$ cat src/rtl/a5_burst_cipher_pkg.sv
// Shared types and constants for the A5 burst cipher consumer.
package a5_burst_cipher_pkg;

    localparam int unsigned KEY_BITS        = 64;
    localparam int unsigned FRAME_BITS      = 22;
    localparam int unsigned BURST_BITS_DEF  = 228;
    localparam int unsigned DATA_W_DEF      = 4;
    localparam int unsigned WORDS_PER_BURST = BURST_BITS_DEF / DATA_W_DEF;

    typedef enum logic [2:0] {
        ST_IDLE,
        ST_LOAD,
        ST_WARMUP,
        ST_RUN,
        ST_DONE
    } state_e;

endpackage

$ cat src/rtl/a5_ks_packer.sv
// Collects generator keystream bits LSB-first into a DATA_W-bit word.
module a5_ks_packer #(
    parameter int unsigned DATA_W = 4
) (
    input  logic              clk,
    input  logic              rst,
    input  logic              clr,
    input  logic              cap,
    input  logic              gen_q,
    output logic [DATA_W-1:0] ks_word,
    output logic              ks_full
);

    localparam int unsigned CNT_W = $clog2(DATA_W + 1);

    logic [CNT_W-1:0]  ks_cnt_q, ks_cnt_d;
    logic [DATA_W-1:0] ks_word_q, ks_word_d;

    always_comb begin
        ks_cnt_d  = ks_cnt_q;
        ks_word_d = ks_word_q;
        if (clr) begin
            // Refill begins in the clearing cycle, so a capture lands in bit 0.
            ks_word_d    = '0;
            ks_word_d[0] = cap & gen_q;
            ks_cnt_d     = cap ? CNT_W'(1) : '0;
        end else if (cap) begin
            for (int unsigned i = 0; i < DATA_W; i++) begin
                if (ks_cnt_q == CNT_W'(i)) begin
                    ks_word_d[i] = gen_q;
                end
            end
            if (ks_cnt_q != CNT_W'(DATA_W)) begin
                ks_cnt_d = ks_cnt_q + 1'b1;
            end
        end
    end

    always_ff @(posedge clk or posedge rst) begin
        if (rst) begin
            ks_cnt_q  <= '0;
            ks_word_q <= '0;
        end else begin
            ks_cnt_q  <= ks_cnt_d;
            ks_word_q <= ks_word_d;
        end
    end

    assign ks_word = ks_word_q;
    assign ks_full = (ks_cnt_q == CNT_W'(DATA_W));

endmodule

$ cat src/rtl/a5_burst_cipher.sv
// Drives an external A5 keystream generator and XORs its packed keystream
// onto a valid/ready word stream, one BURST_BITS burst per configuration.
module a5_burst_cipher
    import a5_burst_cipher_pkg::*;
#(
    parameter int unsigned DATA_W     = DATA_W_DEF,
    parameter int unsigned BURST_BITS = BURST_BITS_DEF
) (
    input  logic                  clk,
    input  logic                  reset,
    input  logic                  cfg_valid,
    output logic                  cfg_ready,
    input  logic [KEY_BITS-1:0]   cfg_key,
    input  logic [FRAME_BITS-1:0] cfg_frame,
    input  logic                  abort,
    input  logic                  in_valid,
    output logic                  in_ready,
    input  logic [DATA_W-1:0]     in_data,
    output logic                  out_valid,
    input  logic                  out_ready,
    output logic [DATA_W-1:0]     out_data,
    output logic                  done,
    output logic                  gen_load,
    output logic                  gen_stall,
    output logic [KEY_BITS-1:0]   gen_key,
    output logic [FRAME_BITS-1:0] gen_frame,
    input  logic                  gen_q,
    input  logic                  gen_valid
);

    localparam int unsigned WORDS = BURST_BITS / DATA_W;
    localparam int unsigned WC_W  = $clog2(WORDS + 1);

    state_e                state_q, state_d;
    logic [KEY_BITS-1:0]   key_q, key_d;
    logic [FRAME_BITS-1:0] frame_q, frame_d;
    logic                  out_valid_q, out_valid_d;
    logic [DATA_W-1:0]     out_data_q, out_data_d;
    logic [WC_W-1:0]       word_cnt_q, word_cnt_d;

    logic [DATA_W-1:0] ks_word;
    logic              ks_full;
    logic              accept, capture, abort_act, last_word, ks_clr;

    assign abort_act = abort && (state_q != ST_IDLE);
    assign last_word = (word_cnt_q == WC_W'(WORDS - 1));

    always_ff @(posedge clk or posedge reset) begin
        if (reset) begin
            state_q     <= ST_IDLE;
            key_q       <= '0;
            frame_q     <= '0;
            out_valid_q <= 1'b0;
            out_data_q  <= '0;
            word_cnt_q  <= '0;
        end else begin
            state_q     <= state_d;
            key_q       <= key_d;
            frame_q     <= frame_d;
            out_valid_q <= out_valid_d;
            out_data_q  <= out_data_d;
            word_cnt_q  <= word_cnt_d;
        end
    end

    always_comb begin
        state_d = state_q;
        case (state_q)
            ST_IDLE:   if (cfg_valid) state_d = ST_LOAD;
            ST_LOAD:   state_d = ST_WARMUP;
            ST_WARMUP: if (gen_valid) state_d = ST_RUN;
            ST_RUN:    if (accept && last_word) state_d = ST_DONE;
            ST_DONE:   state_d = ST_IDLE;
            default:   state_d = ST_IDLE;
        endcase
        if (abort_act) state_d = ST_IDLE;
    end

    // The generator only advances when a bit is captured, so stall covers
    // every cycle in which the packer could not take a new bit.
    always_comb begin
        cfg_ready = 1'b0;
        gen_load  = 1'b0;
        gen_stall = 1'b1;
        in_ready  = 1'b0;
        done      = 1'b0;
        accept    = 1'b0;
        case (state_q)
            ST_IDLE:   cfg_ready = 1'b1;
            ST_LOAD: begin
                gen_load  = 1'b1;
                gen_stall = 1'b0;
            end
            ST_WARMUP: gen_stall = 1'b0;
            ST_RUN: begin
                in_ready  = ks_full && (!out_valid_q || out_ready);
                accept    = in_valid && in_ready && !abort;
                gen_stall = (ks_full && !accept) || (last_word && accept);
            end
            ST_DONE:   done = 1'b1;
            default:   ;
        endcase
        if (abort_act) begin
            gen_stall = 1'b1;
            done      = 1'b0;
        end
        capture = gen_valid && !gen_stall && (state_q == ST_WARMUP || state_q == ST_RUN);
        ks_clr  = (state_q == ST_LOAD) || accept;
    end

    always_comb begin
        key_d       = key_q;
        frame_d     = frame_q;
        out_valid_d = out_valid_q;
        out_data_d  = out_data_q;
        word_cnt_d  = word_cnt_q;
        if (state_q == ST_IDLE && cfg_valid) begin
            key_d   = cfg_key;
            frame_d = cfg_frame;
        end
        if (state_q == ST_LOAD) begin
            word_cnt_d = '0;
        end else if (accept && word_cnt_q != WC_W'(WORDS)) begin
            word_cnt_d = word_cnt_q + 1'b1;
        end
        if (abort_act) begin
            out_valid_d = 1'b0;
        end else if (accept) begin
            out_valid_d = 1'b1;
            out_data_d  = in_data ^ ks_word;
        end else if (out_ready) begin
            out_valid_d = 1'b0;
        end
    end

    a5_ks_packer #(.DATA_W(DATA_W)) u_packer (
        .clk     (clk),
        .rst     (reset),
        .clr     (ks_clr),
        .cap     (capture),
        .gen_q   (gen_q),
        .ks_word (ks_word),
        .ks_full (ks_full)
    );

    assign out_valid = out_valid_q;
    assign out_data  = out_data_q;
    assign gen_key   = key_q;
    assign gen_frame = frame_q;

endmodule

$ cat config.mk
export PLATFORM = asap7
export DESIGN_NAME = a5_burst_cipher
export DESIGN_NICKNAME = d
export VERILOG_FILES = /design/src/rtl/a5_burst_cipher_pkg.sv /design/src/rtl/a5_ks_packer.sv /design/src/rtl/a5_burst_cipher.sv
export SDC_FILE = /design/constraint.sdc
export NUM_CORES = 1
export LEC_CHECK = 0
export BUFFER_PORTS_ARGS = -buffer_cell BUFx2_ASAP7_75t_R
export CAP_MARGIN = 20
export CORE_MARGIN = 1.5
export CORE_UTILIZATION = 46
export CORNER = TC
export CTS_BUF_LIST = BUFx4_ASAP7_75t_R
export CTS_CLUSTER_SIZE = 20
export DETAILED_ROUTE_END_ITERATION = 10
export PLACE_DENSITY = 0.74
export SLEW_MARGIN = 10
export SYNTH_ARGS = -nofsm -noshare
export SYNTH_HDL_FRONTEND = slang
export SYNTH_HIERARCHICAL = 1
export SYNTH_MINIMUM_KEEP_SIZE = 0
export SYNTH_SLANG_ARGS = --single-unit
$ cat constraint.sdc
# times in ps, capacitances in fF
create_clock -name clk -period 820 [get_ports clk]
set_input_delay 123 -clock clk [delete_from_list [all_inputs] [get_ports clk]]
set_output_delay 123 -clock clk [all_outputs]
set_load 2 [all_outputs]
$ cat asap7_excerpts/config.mk
# Some lines of asap7/config.mk
# The design's config.mk overrides what is set with ?=.
export DONT_USE_CELLS          = *x1p*_ASAP7* *xp*_ASAP7*
export DONT_USE_CELLS          += SDF* ICG*
export IO_PLACER_H             ?= M4
export IO_PLACER_V             ?= M5
export PLACE_DENSITY ?= 0.60
export MIN_ROUTING_LAYER       ?= M2
export MIN_CLK_ROUTING_LAYER   ?= M4
export MAX_ROUTING_LAYER       ?= M7
$ cat asap7_excerpts/tech.lef
# Some lines of asap7/lef/asap7_tech_1x_201209.lef
LAYER M2
  TYPE ROUTING ;
  DIRECTION HORIZONTAL ;
  WIDTH 0.018 ;
  PITCH 0.045 0.036 ;
END M2
LAYER M3
  TYPE ROUTING ;
  DIRECTION VERTICAL ;
  PITCH 0.036 ;
  WIDTH 0.018 ;
END M3
LAYER M4
  TYPE ROUTING ;
  DIRECTION HORIZONTAL ;
  PITCH 0.048 ;
  WIDTH 0.024 ;
END M4
LAYER M5
  TYPE ROUTING ;
  DIRECTION VERTICAL ;
  PITCH 0.048 ;
  WIDTH 0.024 ;
END M5
LAYER M6
  TYPE ROUTING ;
  DIRECTION HORIZONTAL ;
  PITCH 0.064 ;
  WIDTH 0.032 ;
END M6
LAYER M7
  TYPE ROUTING ;
  DIRECTION VERTICAL ;
  PITCH 0.064 ;
  WIDTH 0.032 ;
  TYPE ROUTING ;
  DIRECTION VERTICAL ;
END M7
# Some lines of asap7/lef/asap7sc7p5t_28_R_1x_220121a.lef
SITE asap7sc7p5t
  CLASS CORE ;
  SIZE 0.054 BY 0.270 ;
END asap7sc7p5t
$ cat asap7_excerpts/setRC.tcl
# Some lines of asap7/setRC.tcl
# Resistance in kohm and capacitance in fF, per um of wire. Final timing uses extracted values instead.
set_layer_rc -layer M2 -resistance 4.62311E-02 -capacitance 1.84542E-01
set_layer_rc -layer M3 -resistance 3.63251E-02 -capacitance 1.53955E-01
set_layer_rc -layer M4 -resistance 2.03083E-02 -capacitance 1.89434E-01
set_layer_rc -layer M5 -resistance 1.93005E-02 -capacitance 1.71593E-01
set_layer_rc -layer M6 -resistance 1.18619E-02 -capacitance 1.76146E-01
set_layer_rc -layer M7 -resistance 1.25311E-02 -capacitance 1.47030E-01
set_wire_rc -signal -resistance 3.23151E-02 -capacitance 1.73323E-01
set_wire_rc -clock -resistance 5.13971E-02 -capacitance 1.44549E-01
$ cat asap7_excerpts/cells.lib
/* Parts of the Liberty data used for synthesis and timing (excerpt, values as in the source).
   Cells: for some kinds of gate, the type with the most total area after synthesis of the first
   run. Some cells of the worst setup path after synthesis of the first run are included. Delay
   tables are given for some arcs of that path, cut to the rows and columns near its slews and
   loads. Where several tables fit an arc's edges, the slowest sets its delay; tables that set no
   delay on this path are left out. The other tables are samples, cut to their first index points.
   All files have the units and conditions of the first. Other cells, attributes and tables are
   omitted. */
/* asap7/lib/NLDM/asap7sc7p5t_AO_RVT_TT_nldm_211120.lib.gz */
library (asap7sc7p5t_AO_RVT_TT_nldm_211120) {
  delay_model : table_lookup;
  capacitive_load_unit (1,ff);
  leakage_power_unit : "1pW";
  time_unit : "1ps";
  voltage_unit : "1V";
  nom_temperature : 25;
  nom_voltage : 0.7;
  operating_conditions (PVT_0P7V_25C) {
    process : 1;
    temperature : 25;
    voltage : 0.7;
  }
  cell (AO21x1_ASAP7_75t_R) {
    area : 0.08748;
    leakage_power () {
      value : 121.333;
    }
    pin (Y) {
      direction : output;
      function : "(A1 * A2) + (B)";
      max_capacitance : 46.08;
    }
    pin (A1) {
      direction : input;
      capacitance : 0.556025;
    }
    pin (A2) {
      direction : input;
      capacitance : 0.57002;
    }
    pin (B) {
      direction : input;
      capacitance : 0.570737;
    }
  }
}
/* asap7/lib/NLDM/asap7sc7p5t_INVBUF_RVT_TT_nldm_220122.lib.gz */
library (asap7sc7p5t_INVBUF_RVT_TT_nldm_211120) {
  lu_table_template (delay_template_7x7_x1) {
    variable_1 : input_net_transition;
    variable_2 : total_output_net_capacitance;
  }
  cell (INVx1_ASAP7_75t_R) {
    area : 0.04374;
    leakage_power () {
      value : 51.1588;
    }
    pin (Y) {
      direction : output;
      function : "!A";
      max_capacitance : 46.08;
      timing () {
        related_pin : "A";
        timing_sense : negative_unate;
        timing_type : combinational;
        cell_rise (delay_template_7x7_x1) {
          index_1 ("5, 10, 20");
          index_2 ("1.44, 2.88, 5.76, 11.52");
          values ( \
            "9.84125, 15.5755, 26.9756, 49.6911", \
            "11.6159, 17.3129, 28.738, 51.4415", \
            "15.2686, 21.1646, 32.4575, 55.0418" \
          );
        }
      }
    }
    pin (A) {
      direction : input;
      capacitance : 0.619928;
    }
  }
}
/* asap7/lib/NLDM/asap7sc7p5t_OA_RVT_TT_nldm_211120.lib.gz */
library (asap7sc7p5t_OA_RVT_TT_nldm_211120) {
  lu_table_template (delay_template_7x7_x1) {
    variable_1 : input_net_transition;
    variable_2 : total_output_net_capacitance;
  }
  power_lut_template (power_template_7x7_x1) {
    variable_1 : input_transition_time;
    variable_2 : total_output_net_capacitance;
  }
  cell (OA21x2_ASAP7_75t_R) {
    area : 0.10206;
    leakage_power () {
      value : 177.822;
    }
    pin (Y) {
      direction : output;
      function : "(A1 * B) + (A2 * B)";
      max_capacitance : 92.16;
      internal_power () {
        related_pin : "B";
        when : "(!A1 * A2)";
        rise_power (power_template_7x7_x1) {
          index_1 ("5, 10, 20");
          index_2 ("1.44, 2.88, 5.76");
          values ( \
            "0.171632, 0.179926, 0.188341", \
            "0.167973, 0.176017, 0.184647", \
            "0.163838, 0.167562, 0.176935" \
          );
        }
      }
    }
    pin (A1) {
      direction : input;
      capacitance : 0.554684;
    }
    pin (A2) {
      direction : input;
      capacitance : 0.584891;
    }
    pin (B) {
      direction : input;
      capacitance : 0.572654;
    }
  }
  cell (OAI21x1_ASAP7_75t_R) {
    area : 0.11664;
    pin (Y) {
      direction : output;
      function : "(!A1 * !A2) + (!B)";
      max_capacitance : 46.08;
      timing () {
        related_pin : "B";
        timing_sense : negative_unate;
        timing_type : combinational;
        when : "(!A1 * A2)";
        cell_fall (delay_template_7x7_x1) {
          index_1 ("10, 20, 40");
          index_2 ("1.44, 2.88");
          values ( \
            "11.8825, 16.1018", \
            "15.0063, 19.373", \
            "19.4435, 25.0625" \
          );
        }
      }
    }
    pin (A1) {
      direction : input;
      capacitance : 1.1124;
    }
    pin (A2) {
      direction : input;
      capacitance : 0.952497;
    }
    pin (B) {
      direction : input;
      capacitance : 1.25069;
    }
  }
}
/* asap7/lib/NLDM/asap7sc7p5t_SEQ_RVT_TT_nldm_220123.lib */
library (asap7sc7p5t_SEQ_RVT_TT_nldm_220123) {
  power_lut_template (passive_power_template_7x1) {
    variable_1 : input_transition_time;
  }
  cell (DFFASRHQNx1_ASAP7_75t_R) {
    area : 0.37908;
    leakage_power () {
      value : 288.555;
    }
    pin (QN) {
      direction : output;
      function : "IQN";
      max_capacitance : 46.08;
    }
    pin (CLK) {
      direction : input;
      capacitance : 0.462899;
      internal_power () {
        when : "(!D * !RESETN * !SETN * !QN)";
        rise_power (passive_power_template_7x1) {
          index_1 ("5, 10, 20");
          values ( \
            "0.267014, 0.264108, 0.259228" \
          );
        }
      }
    }
    pin (D) {
      direction : input;
      capacitance : 0.561679;
    }
    pin (RESETN) {
      direction : input;
      capacitance : 0.73979;
    }
    pin (SETN) {
      direction : input;
      capacitance : 1.07945;
    }
    ff (IQN,IQNN) {
      clear : "!SETN";
      clocked_on : "CLK";
      next_state : "!D";
      preset : "!RESETN";
    }
  }
}
/* asap7/lib/NLDM/asap7sc7p5t_SIMPLE_RVT_TT_nldm_211120.lib.gz */
library (asap7sc7p5t_SIMPLE_RVT_TT_nldm_211120) {
  lu_table_template (delay_template_7x7_x1) {
    variable_1 : input_net_transition;
    variable_2 : total_output_net_capacitance;
  }
  cell (AND3x1_ASAP7_75t_R) {
    area : 0.08748;
    pin (Y) {
      direction : output;
      function : "(A * B * C)";
      max_capacitance : 46.08;
      timing () {
        related_pin : "B";
        timing_sense : positive_unate;
        timing_type : combinational;
        cell_rise (delay_template_7x7_x1) {
          index_1 ("20, 40, 80");
          index_2 ("1.44, 2.88");
          values ( \
            "30.0796, 36.5231", \
            "34.1009, 40.6426", \
            "39.9638, 46.6283" \
          );
        }
      }
    }
    pin (A) {
      direction : input;
      capacitance : 0.589755;
    }
    pin (B) {
      direction : input;
      capacitance : 0.553015;
    }
    pin (C) {
      direction : input;
      capacitance : 0.55229;
    }
  }
}
* The excerpt's cells in the synthesized netlist of the first run
** Cells by type
- DFFASRHQNx1 :: number 107, total area 40.562 um^2
- OA21x2 :: number 98, total area 10.002 um^2
- AO21x1 :: number 93, total area 8.136 um^2
- INVx1 :: number 110, total area 4.811 um^2
- AND3x1 :: number 10, total area 0.875 um^2
- OAI21x1 :: number 5, total area 0.583 um^2
- other types (22) :: number 90, total area 8.471 um^2
- all cells :: number 513, total area 73.439 um^2

* Worst setup path after synthesis of the first run, arc by arc
No wires, ideal clock.
** Launch
- Kind :: input -> output
- Input arrival :: 123.0 ps
** Arcs
- INVx1 :: arc A -> Y, edges fall -> rise, input transition 0.0 ps, fanout 5, load 2.93 fF, cell delay 14.0 ps, output arrival 137.0 ps
- AND3x1 :: arc B -> Y, edges rise -> rise, input transition 27.7 ps, fanout 3, load 2.23 fF, cell delay 35.2 ps, output arrival 172.2 ps
- OAI21x1 :: arc B -> Y, edges rise -> fall, input transition 26.3 ps, fanout 1, load 2.00 fF, cell delay 18.3 ps, output arrival 190.5 ps
** End of the path
- Arrival time :: 190.5 ps
- Data required time :: 697.0 ps
- Setup slack :: 506.5 ps

==> metrics, run 1 <==
Vias=5,649; # diodes=0; worst setup margin=357 ps; status=finished clean; TritonCTS clock tree=done; die footprint=244 µm²; Clk pwr share=0.141; Final ANT Viol Nets=0; die width=between 15 and 20 µm; Critical Path AT=roughly 340 ps; Final Setup Violations=0; internal cell power=0.345 mW; Remaining Overflow, GRT=0; CTS sink count=107; root buffer cell=BUFx4; r2r startpoint=state_q[2]; sw frac=0.353; P_leak=roughly 63 nW; Post-Route Setup TNS=0 ps; largest family of logic cells by synthesized area=compound AO/OA/AOI/OAI gates; Avg WL per Cell=1.99 µm; Max VDD drop=1.45 mV; post-synthesis compound-gate area fraction=0.272; max-cap violation count=0; FFs w/ async S/R, synth=1.00; HP Class=in2async; CP max stage delay=129 ps; CP Capture Type=output pin; RSZ-0062 raised after global routing=no; Starting DRT DRC Count=about 250; ys flop type=DFFASRHQNx1; Placer Congestion=0.566; HPWL after DPL=1350 µm; total global-route track usage=0.0889; pwr dens=5660 nW/µm²; mapped cell area=73.4 µm²; register share of total power=0.404; crit start category=flop; FF-to-FF path depth=4; Max-Slew Margin vs Limit=0.243; register area share after synthesis=0.552; fmax=around 2200 MHz; Initial Utilization=0.470; Area Growth Syn to Fin=28.2%; CTS HTree Levels=3; dpl ws=370 ps; r2r setup slk=403 ps; reg2reg end=gen_key[14]; Syn Area/Cell=0.143 µm²; critical path, cell by cell=AND3x1 -> BUFx2; largest net degree at the start of global routing=89; core area=156 µm²; Post-CTS Setup Bufs=0; combinational fraction of design power=0.455; Final Net Count=893; Psw=0.188 mW; # rows=46; clock latency on the worst-skew pair=67 ps; yosys warns=33; Worst Path Max Fanout=33; Reg clk slew, reported paths=31 ps; total CTS buffers=9; clk buf depth=2; post-cts sizing count=0; post-synthesis adder-cell area fraction=0; Critical Path RT=697 ps; synth unique cells=28; first-pass GRT wire length=about 2800 µm; Final min period=463 ps; Die H=15.6 µm; XOR/XNOR Fraction of Synth Area=0.00874; share of post-route cells with drive strength above 1=0.419; Top Ports=194; critical path class=reg2out; fin. max-slew vios=0; Final Skew=4.96 ps; final hold vios=0; Total Routed Length=1780 µm; Tcrit/Tclk final=0.565; slowest CP cell=AND3x1; vias per inst=around 6.3; CTS Hold Buffers Added=0; vias in the first global route=5,339; Least-Margin Pin Slew=242 ps; port buffer count=193; DRC=0; Mapped Cells=513; Seq cells post-synth=approximately 110; simple-gate share of the synthesized area=0.0649; DRT Pass-1 Iters=4
## cell usage in the layout (no fill, tap or decap), types with 2 or more instances in the layout
cell | synthesis | layout
BUFx4 | 0 | 9
NOR2x1 | 6 | 6
OR2x2 | 3 | 3
NAND2x1 | 11 | 11
INVx1 | 110 | 109
INVx4 | 1 | 3
BUFx2 | 20 | 193
BUFx3 | 10 | 4
TIEHIx1 | 2 | 107
OR3x1 | 7 | 7
DFFASRHQNx1 | 107 | 107
AND2x2 | 5 | 5
OA21x2 | 98 | 98
OA211x2 | 6 | 6
OR5x1 | 2 | 2
OAI21x1 | 5 | 5
INVx3 | 0 | 2
AND4x1 | 3 | 3
AO21x1 | 93 | 93
OR4x1 | 2 | 2
AND3x1 | 10 | 10
INVx2 | 1 | 4
XNOR2x2 | 4 | 4
## synth_stat cells (3+ instances only)
library cell  instances  area share
AO21x1               93        0.11
OR3x1                 7      0.0083
OAI21x1               5      0.0079
BUFx2                20       0.020
AND2x2                5      0.0060
INVx1               110       0.066
DFFASRHQNx1         107        0.55
OA211x2               6      0.0095
NOR2x1                6      0.0071
XNOR2x2               4      0.0087
BUFx3                10       0.012
OR2x2                 3      0.0036
AND3x1               10       0.012
OA21x2               98        0.14
AND4x1                3      0.0042
NAND2x1              11       0.013
## worst max-delay path by stage
stage               cells after the start  slack [ps]      endpoint       start
floorplan                               1         432  gen_frame[0]       reset
global placement                        5         377   gen_key[11]   cfg_valid
detailed placement                      5         370   gen_key[18]   cfg_valid
CTS                                     2         354     cfg_ready  state_q[2]
global route                            2         341     cfg_ready  state_q[2]
finish                                  2         357     cfg_ready  state_q[2]
## kinds of logic (layout without fill, tap and decap cells)
family          count (synthesis)  count (layout)
buf+inv                       143             325
simple gates                   52              52
compound gates                205             205
xor+xnor                        4               4
flops                         107             107
other cells                     2             107
## worst max-delay path, delay by kind of cell, from the launching register on
family                 cells  cell delay, ps
AND/OR/NAND/NOR            1             129
buffers and inverters      1              54
flip-flops                 1              87
## power groups by stage
stage / Clock, mW / Sequential [mW] / Combinational (mW)
final: 0.0752 / 0.215 / 0.243
after global routing: 0.0806 / 0.217 / 0.256
after CTS: 0.0762 / 0.215 / 0.244
after detailed placement: 0 / 0.220 / 0.244
after global placement: 0 / 0.220 / 0.241
after floorplan: 0 / 0.219 / 0.174
## area by class of cell
type,instances,area (µm²)
clock buffers,9,0.919
well taps,92,2.68
clock inverters,7,0.539
multi-input cells,261,25.4
inverters,112,4.99
fillers,866,62.1
repair buffers,197,14.4
tie cells,107,4.68
flip-flops and latches,107,40.6
## per-stage QoR
| stage | power, mW | hold WS [ps] | utilization | cells | instance area (µm²) |
|---|---|---|---|---|---|
| 2_1_floorplan | 0.393 | 76.6 | - | 618 | 78.0 |
| 3_3_place_gp | 0.460 | 72.5 | 0.593 | 876 | 92.7 |
| 3_5_place_dp | 0.464 | 72.5 | 0.593 | 876 | 92.7 |
| 4_1_cts | 0.536 | 64.4 | 0.602 | 892 | 94.1 |
| 5_1_grt | 0.553 | 63.9 | 0.602 | 892 | 94.1 |
| 6_report | 0.533 | 64.7 | 0.602 | 892 | 94.1 |
## flip-flops by register name, summed over array words and instances, names as in the netlist
name               count
out_data               4
state_q                3
word_cnt_q             6
out_valid              1
u_packer/ks_word       4
gen_key               64
u_packer/ks_cnt_q      3
gen_frame             22
## per-layer routing
layer,GRT usage,routed length [µm],vias up
M5,0.0359,116,0
M2,0.194,604,2995
M6,0,0,0
M7,0,0,-
M4,0.0372,224,123
M1,-,-,2107
M3,0.171,833,424
No activity file was read; power rests on OpenSTA's default activity.
==> run 2, diff against run 1 <==
- ABC_AREA: not set -> 1
- clock period: 820 -> 430 ps (I/O delays scaled with it)
==> metrics, run 2 <==
most common cell after layout, fill and taps aside=BUFx2; share of the synthesized area in the top cell type=0.527; yosys warns=33; DRT Pass-1 Iters=4; Least-Margin Pin Slew=161 ps; Final Skew=5.15 ps; Placer Congestion=0.556; FFs w/ async S/R, synth=1.00; # rows=47; status=finished clean; port buffer count=193; Tcrit/Tclk final=0.948; max reg flops=64; die width=15.9 µm; Remaining Overflow, GRT=0; Seq cells post-synth=about 110; Post-Route Setup TNS=0 ps; CTS HTree Levels=3; Final Net Count=roughly 940; Starting DRT DRC Count=127; Top Ports=around 190; total global-route track usage=0.0852; mapped cell area=approximately 77 µm²; Post-CTS Setup Bufs=0; total CTS buffers=9; Final Setup Violations=0; Critical Path AT=between 300 and 400 ps; Max-Slew Margin vs Limit=0.497; HPWL after DPL=1390 µm; dpl cells=926; max-cap violation count=0; wl on M2=604 µm; Total Routed Length=approximately 1800 µm; pwr dens=13,300 nW/µm²; root buffer cell=BUFx4; most common cell in the netlist=INVx1; Clk pwr share=0.109; Mapped Cells=557; post-cts sizing count=0; Die H=15.9 µm; Core Util, Final=0.598; register share of total power=0.379; CTS sink count=between 100 and 150; combinational fraction of design power=0.512; fin. max-slew vios=0; fmax=2450 MHz; Initial Utilization=0.470; Reg clk slew, reported paths=31 ps; r2r startpoint=u_packer/ks_cnt_q[2]; P_leak=63.7 nW; clock latency on the worst-skew pair=about 67 ps; clk buf depth=2; internal cell power=0.775 mW; Critical Path RT=roughly 370 ps; register area share after synthesis=0.527; vias in the first global route=5,558; Vias=roughly 5,900; final hold vios=0; vias per inst=6.25; crit start category=flop; fin cells=942; Avg WL per Cell=about 1.9 µm; area leader, netlist=DFFASRHQNx1; largest net degree at the start of global routing=88; commonest cells after routing, fill and taps aside=193 x BUFx2, 113 x INVx1, 107 x DFFASRHQNx1, 107 x TIEHIx1, 99 x AND3x1; RSZ-0062 raised after global routing=no; die footprint=254 µm²; Final min period=407 ps; Max VDD drop=3.23 mV; sw frac=0.405; r2r setup slk=65 ps; critical path class=reg2out; share of post-route cells with drive strength above 1=0.298; dpl ws=between 60 and 70 ps; worst setup margin=22.5 ps; reg2reg end=u_packer/ks_cnt_q[0]; ys flop type=DFFASRHQNx1; top post-synthesis cells by area=DFFASRHQNx1 53%, AND3x1 11%, AO21x1 11%; Worst Path Max Fanout=8; HP Class=in2async; TritonCTS clock tree=done; hold slack=6.46 ps; Psw=between 0.5 and 0.6 mW; commonest cells in the netlist=114 x INVx1, 107 x DFFASRHQNx1, 99 x AND3x1, 94 x AO21x1, 25 x NOR2x1; synth unique cells=29; CTS Hold Buffers Added=0; M3 routed WL=836 µm; # diodes=0; routed wl M4=between 150 and 200 µm; FF-to-FF path depth=12; DRC=0; Final ANT Viol Nets=0; CP Capture Type=output pin; first-pass GRT wire length=2760 µm; core area=164 µm²; Syn Area/Cell=between 0.1 and 0.15 µm²; Area Growth Syn to Fin=27.3%
run 2: metrics by stage:
stage / power (mW) / cell area, µm²
final: 1.30 / 97.9
after global routing: 1.36 / 97.9
after CTS: 1.31 / 97.9
after detailed placement: 1.17 / 96.5
after global placement: 1.17 / 96.5
after floorplan: 0.985 / 81.5
run 2: cells by family (layout without fill, tap and decap cells):
logic type                count (synthesis)  after routing  share of synthesized area
AOI/OAI and AO/OA                       124            124                      0.154
buffers and inverters                   153            339                      0.107
and+or+nand+nor                         166            166                      0.200
DFF                                     107            107                      0.527
xor gates and xnor gates                  5              5                     0.0104
other                                     2            107                    0.00114
run 2: power groups by stage:
| stage | logic (mW) | registers, mW | clock network (mW) |
|---|---|---|---|
| CTS | 0.672 | 0.495 | 0.145 |
| detailed placement | 0.669 | 0.505 | 0 |
| global placement | 0.662 | 0.503 | 0 |
| floorplan | 0.487 | 0.497 | 0 |
| finish | 0.667 | 0.495 | 0.142 |
| global route | 0.702 | 0.501 | 0.154 |
run 2: per-layer routing:
metal,global-route usage,up-vias,share of wire
M1,-,2219,-
M2,0.179,3105,0.34
M3,0.167,420,0.47
M4,0.0280,141,0.11
M5,0.0448,2,0.089
M6,0,0,0
M7,0,-,0
run 2: layout make-up:
cell class,instances,area (µm²)
fill,914,65.9
sequential,107,40.6
multi-input combinational,295,28.0
timing repair buffer,203,15.0
inverter,120,5.44
tie,107,4.68
tap,94,2.74
clock buffer,9,0.919
clock inverter,7,0.539
run 2: worst max-delay path, stage by stage (launching register included):
cell         delay (ps)
DFFASRHQNx1          87
NOR2x1               22
INVx1                14
NOR2x1               18
AND2x2               33
NAND2x2              28
NOR2x2               21
NOR2x1               18
INVx1                11
BUFx2                22
run 2: worst max-delay path by stage:
stage | startpoint | end | slack (ps) | cells past startpoint
4_1_cts | u_packer/ks_cnt_q[2] | gen_stall | 19 | 9
3_5_place_dp | u_packer/ks_cnt_q[1] | u_packer/ks_cnt_q[0] | 70 | 13
6_report | u_packer/ks_cnt_q[2] | gen_stall | 23 | 9
2_1_floorplan | u_packer/ks_cnt_q[1] | u_packer/ks_cnt_q[0] | 86 | 14
3_3_place_gp | u_packer/ks_cnt_q[1] | u_packer/ks_cnt_q[0] | 76 | 13
5_1_grt | u_packer/ks_cnt_q[2] | gen_stall | 2 | 9
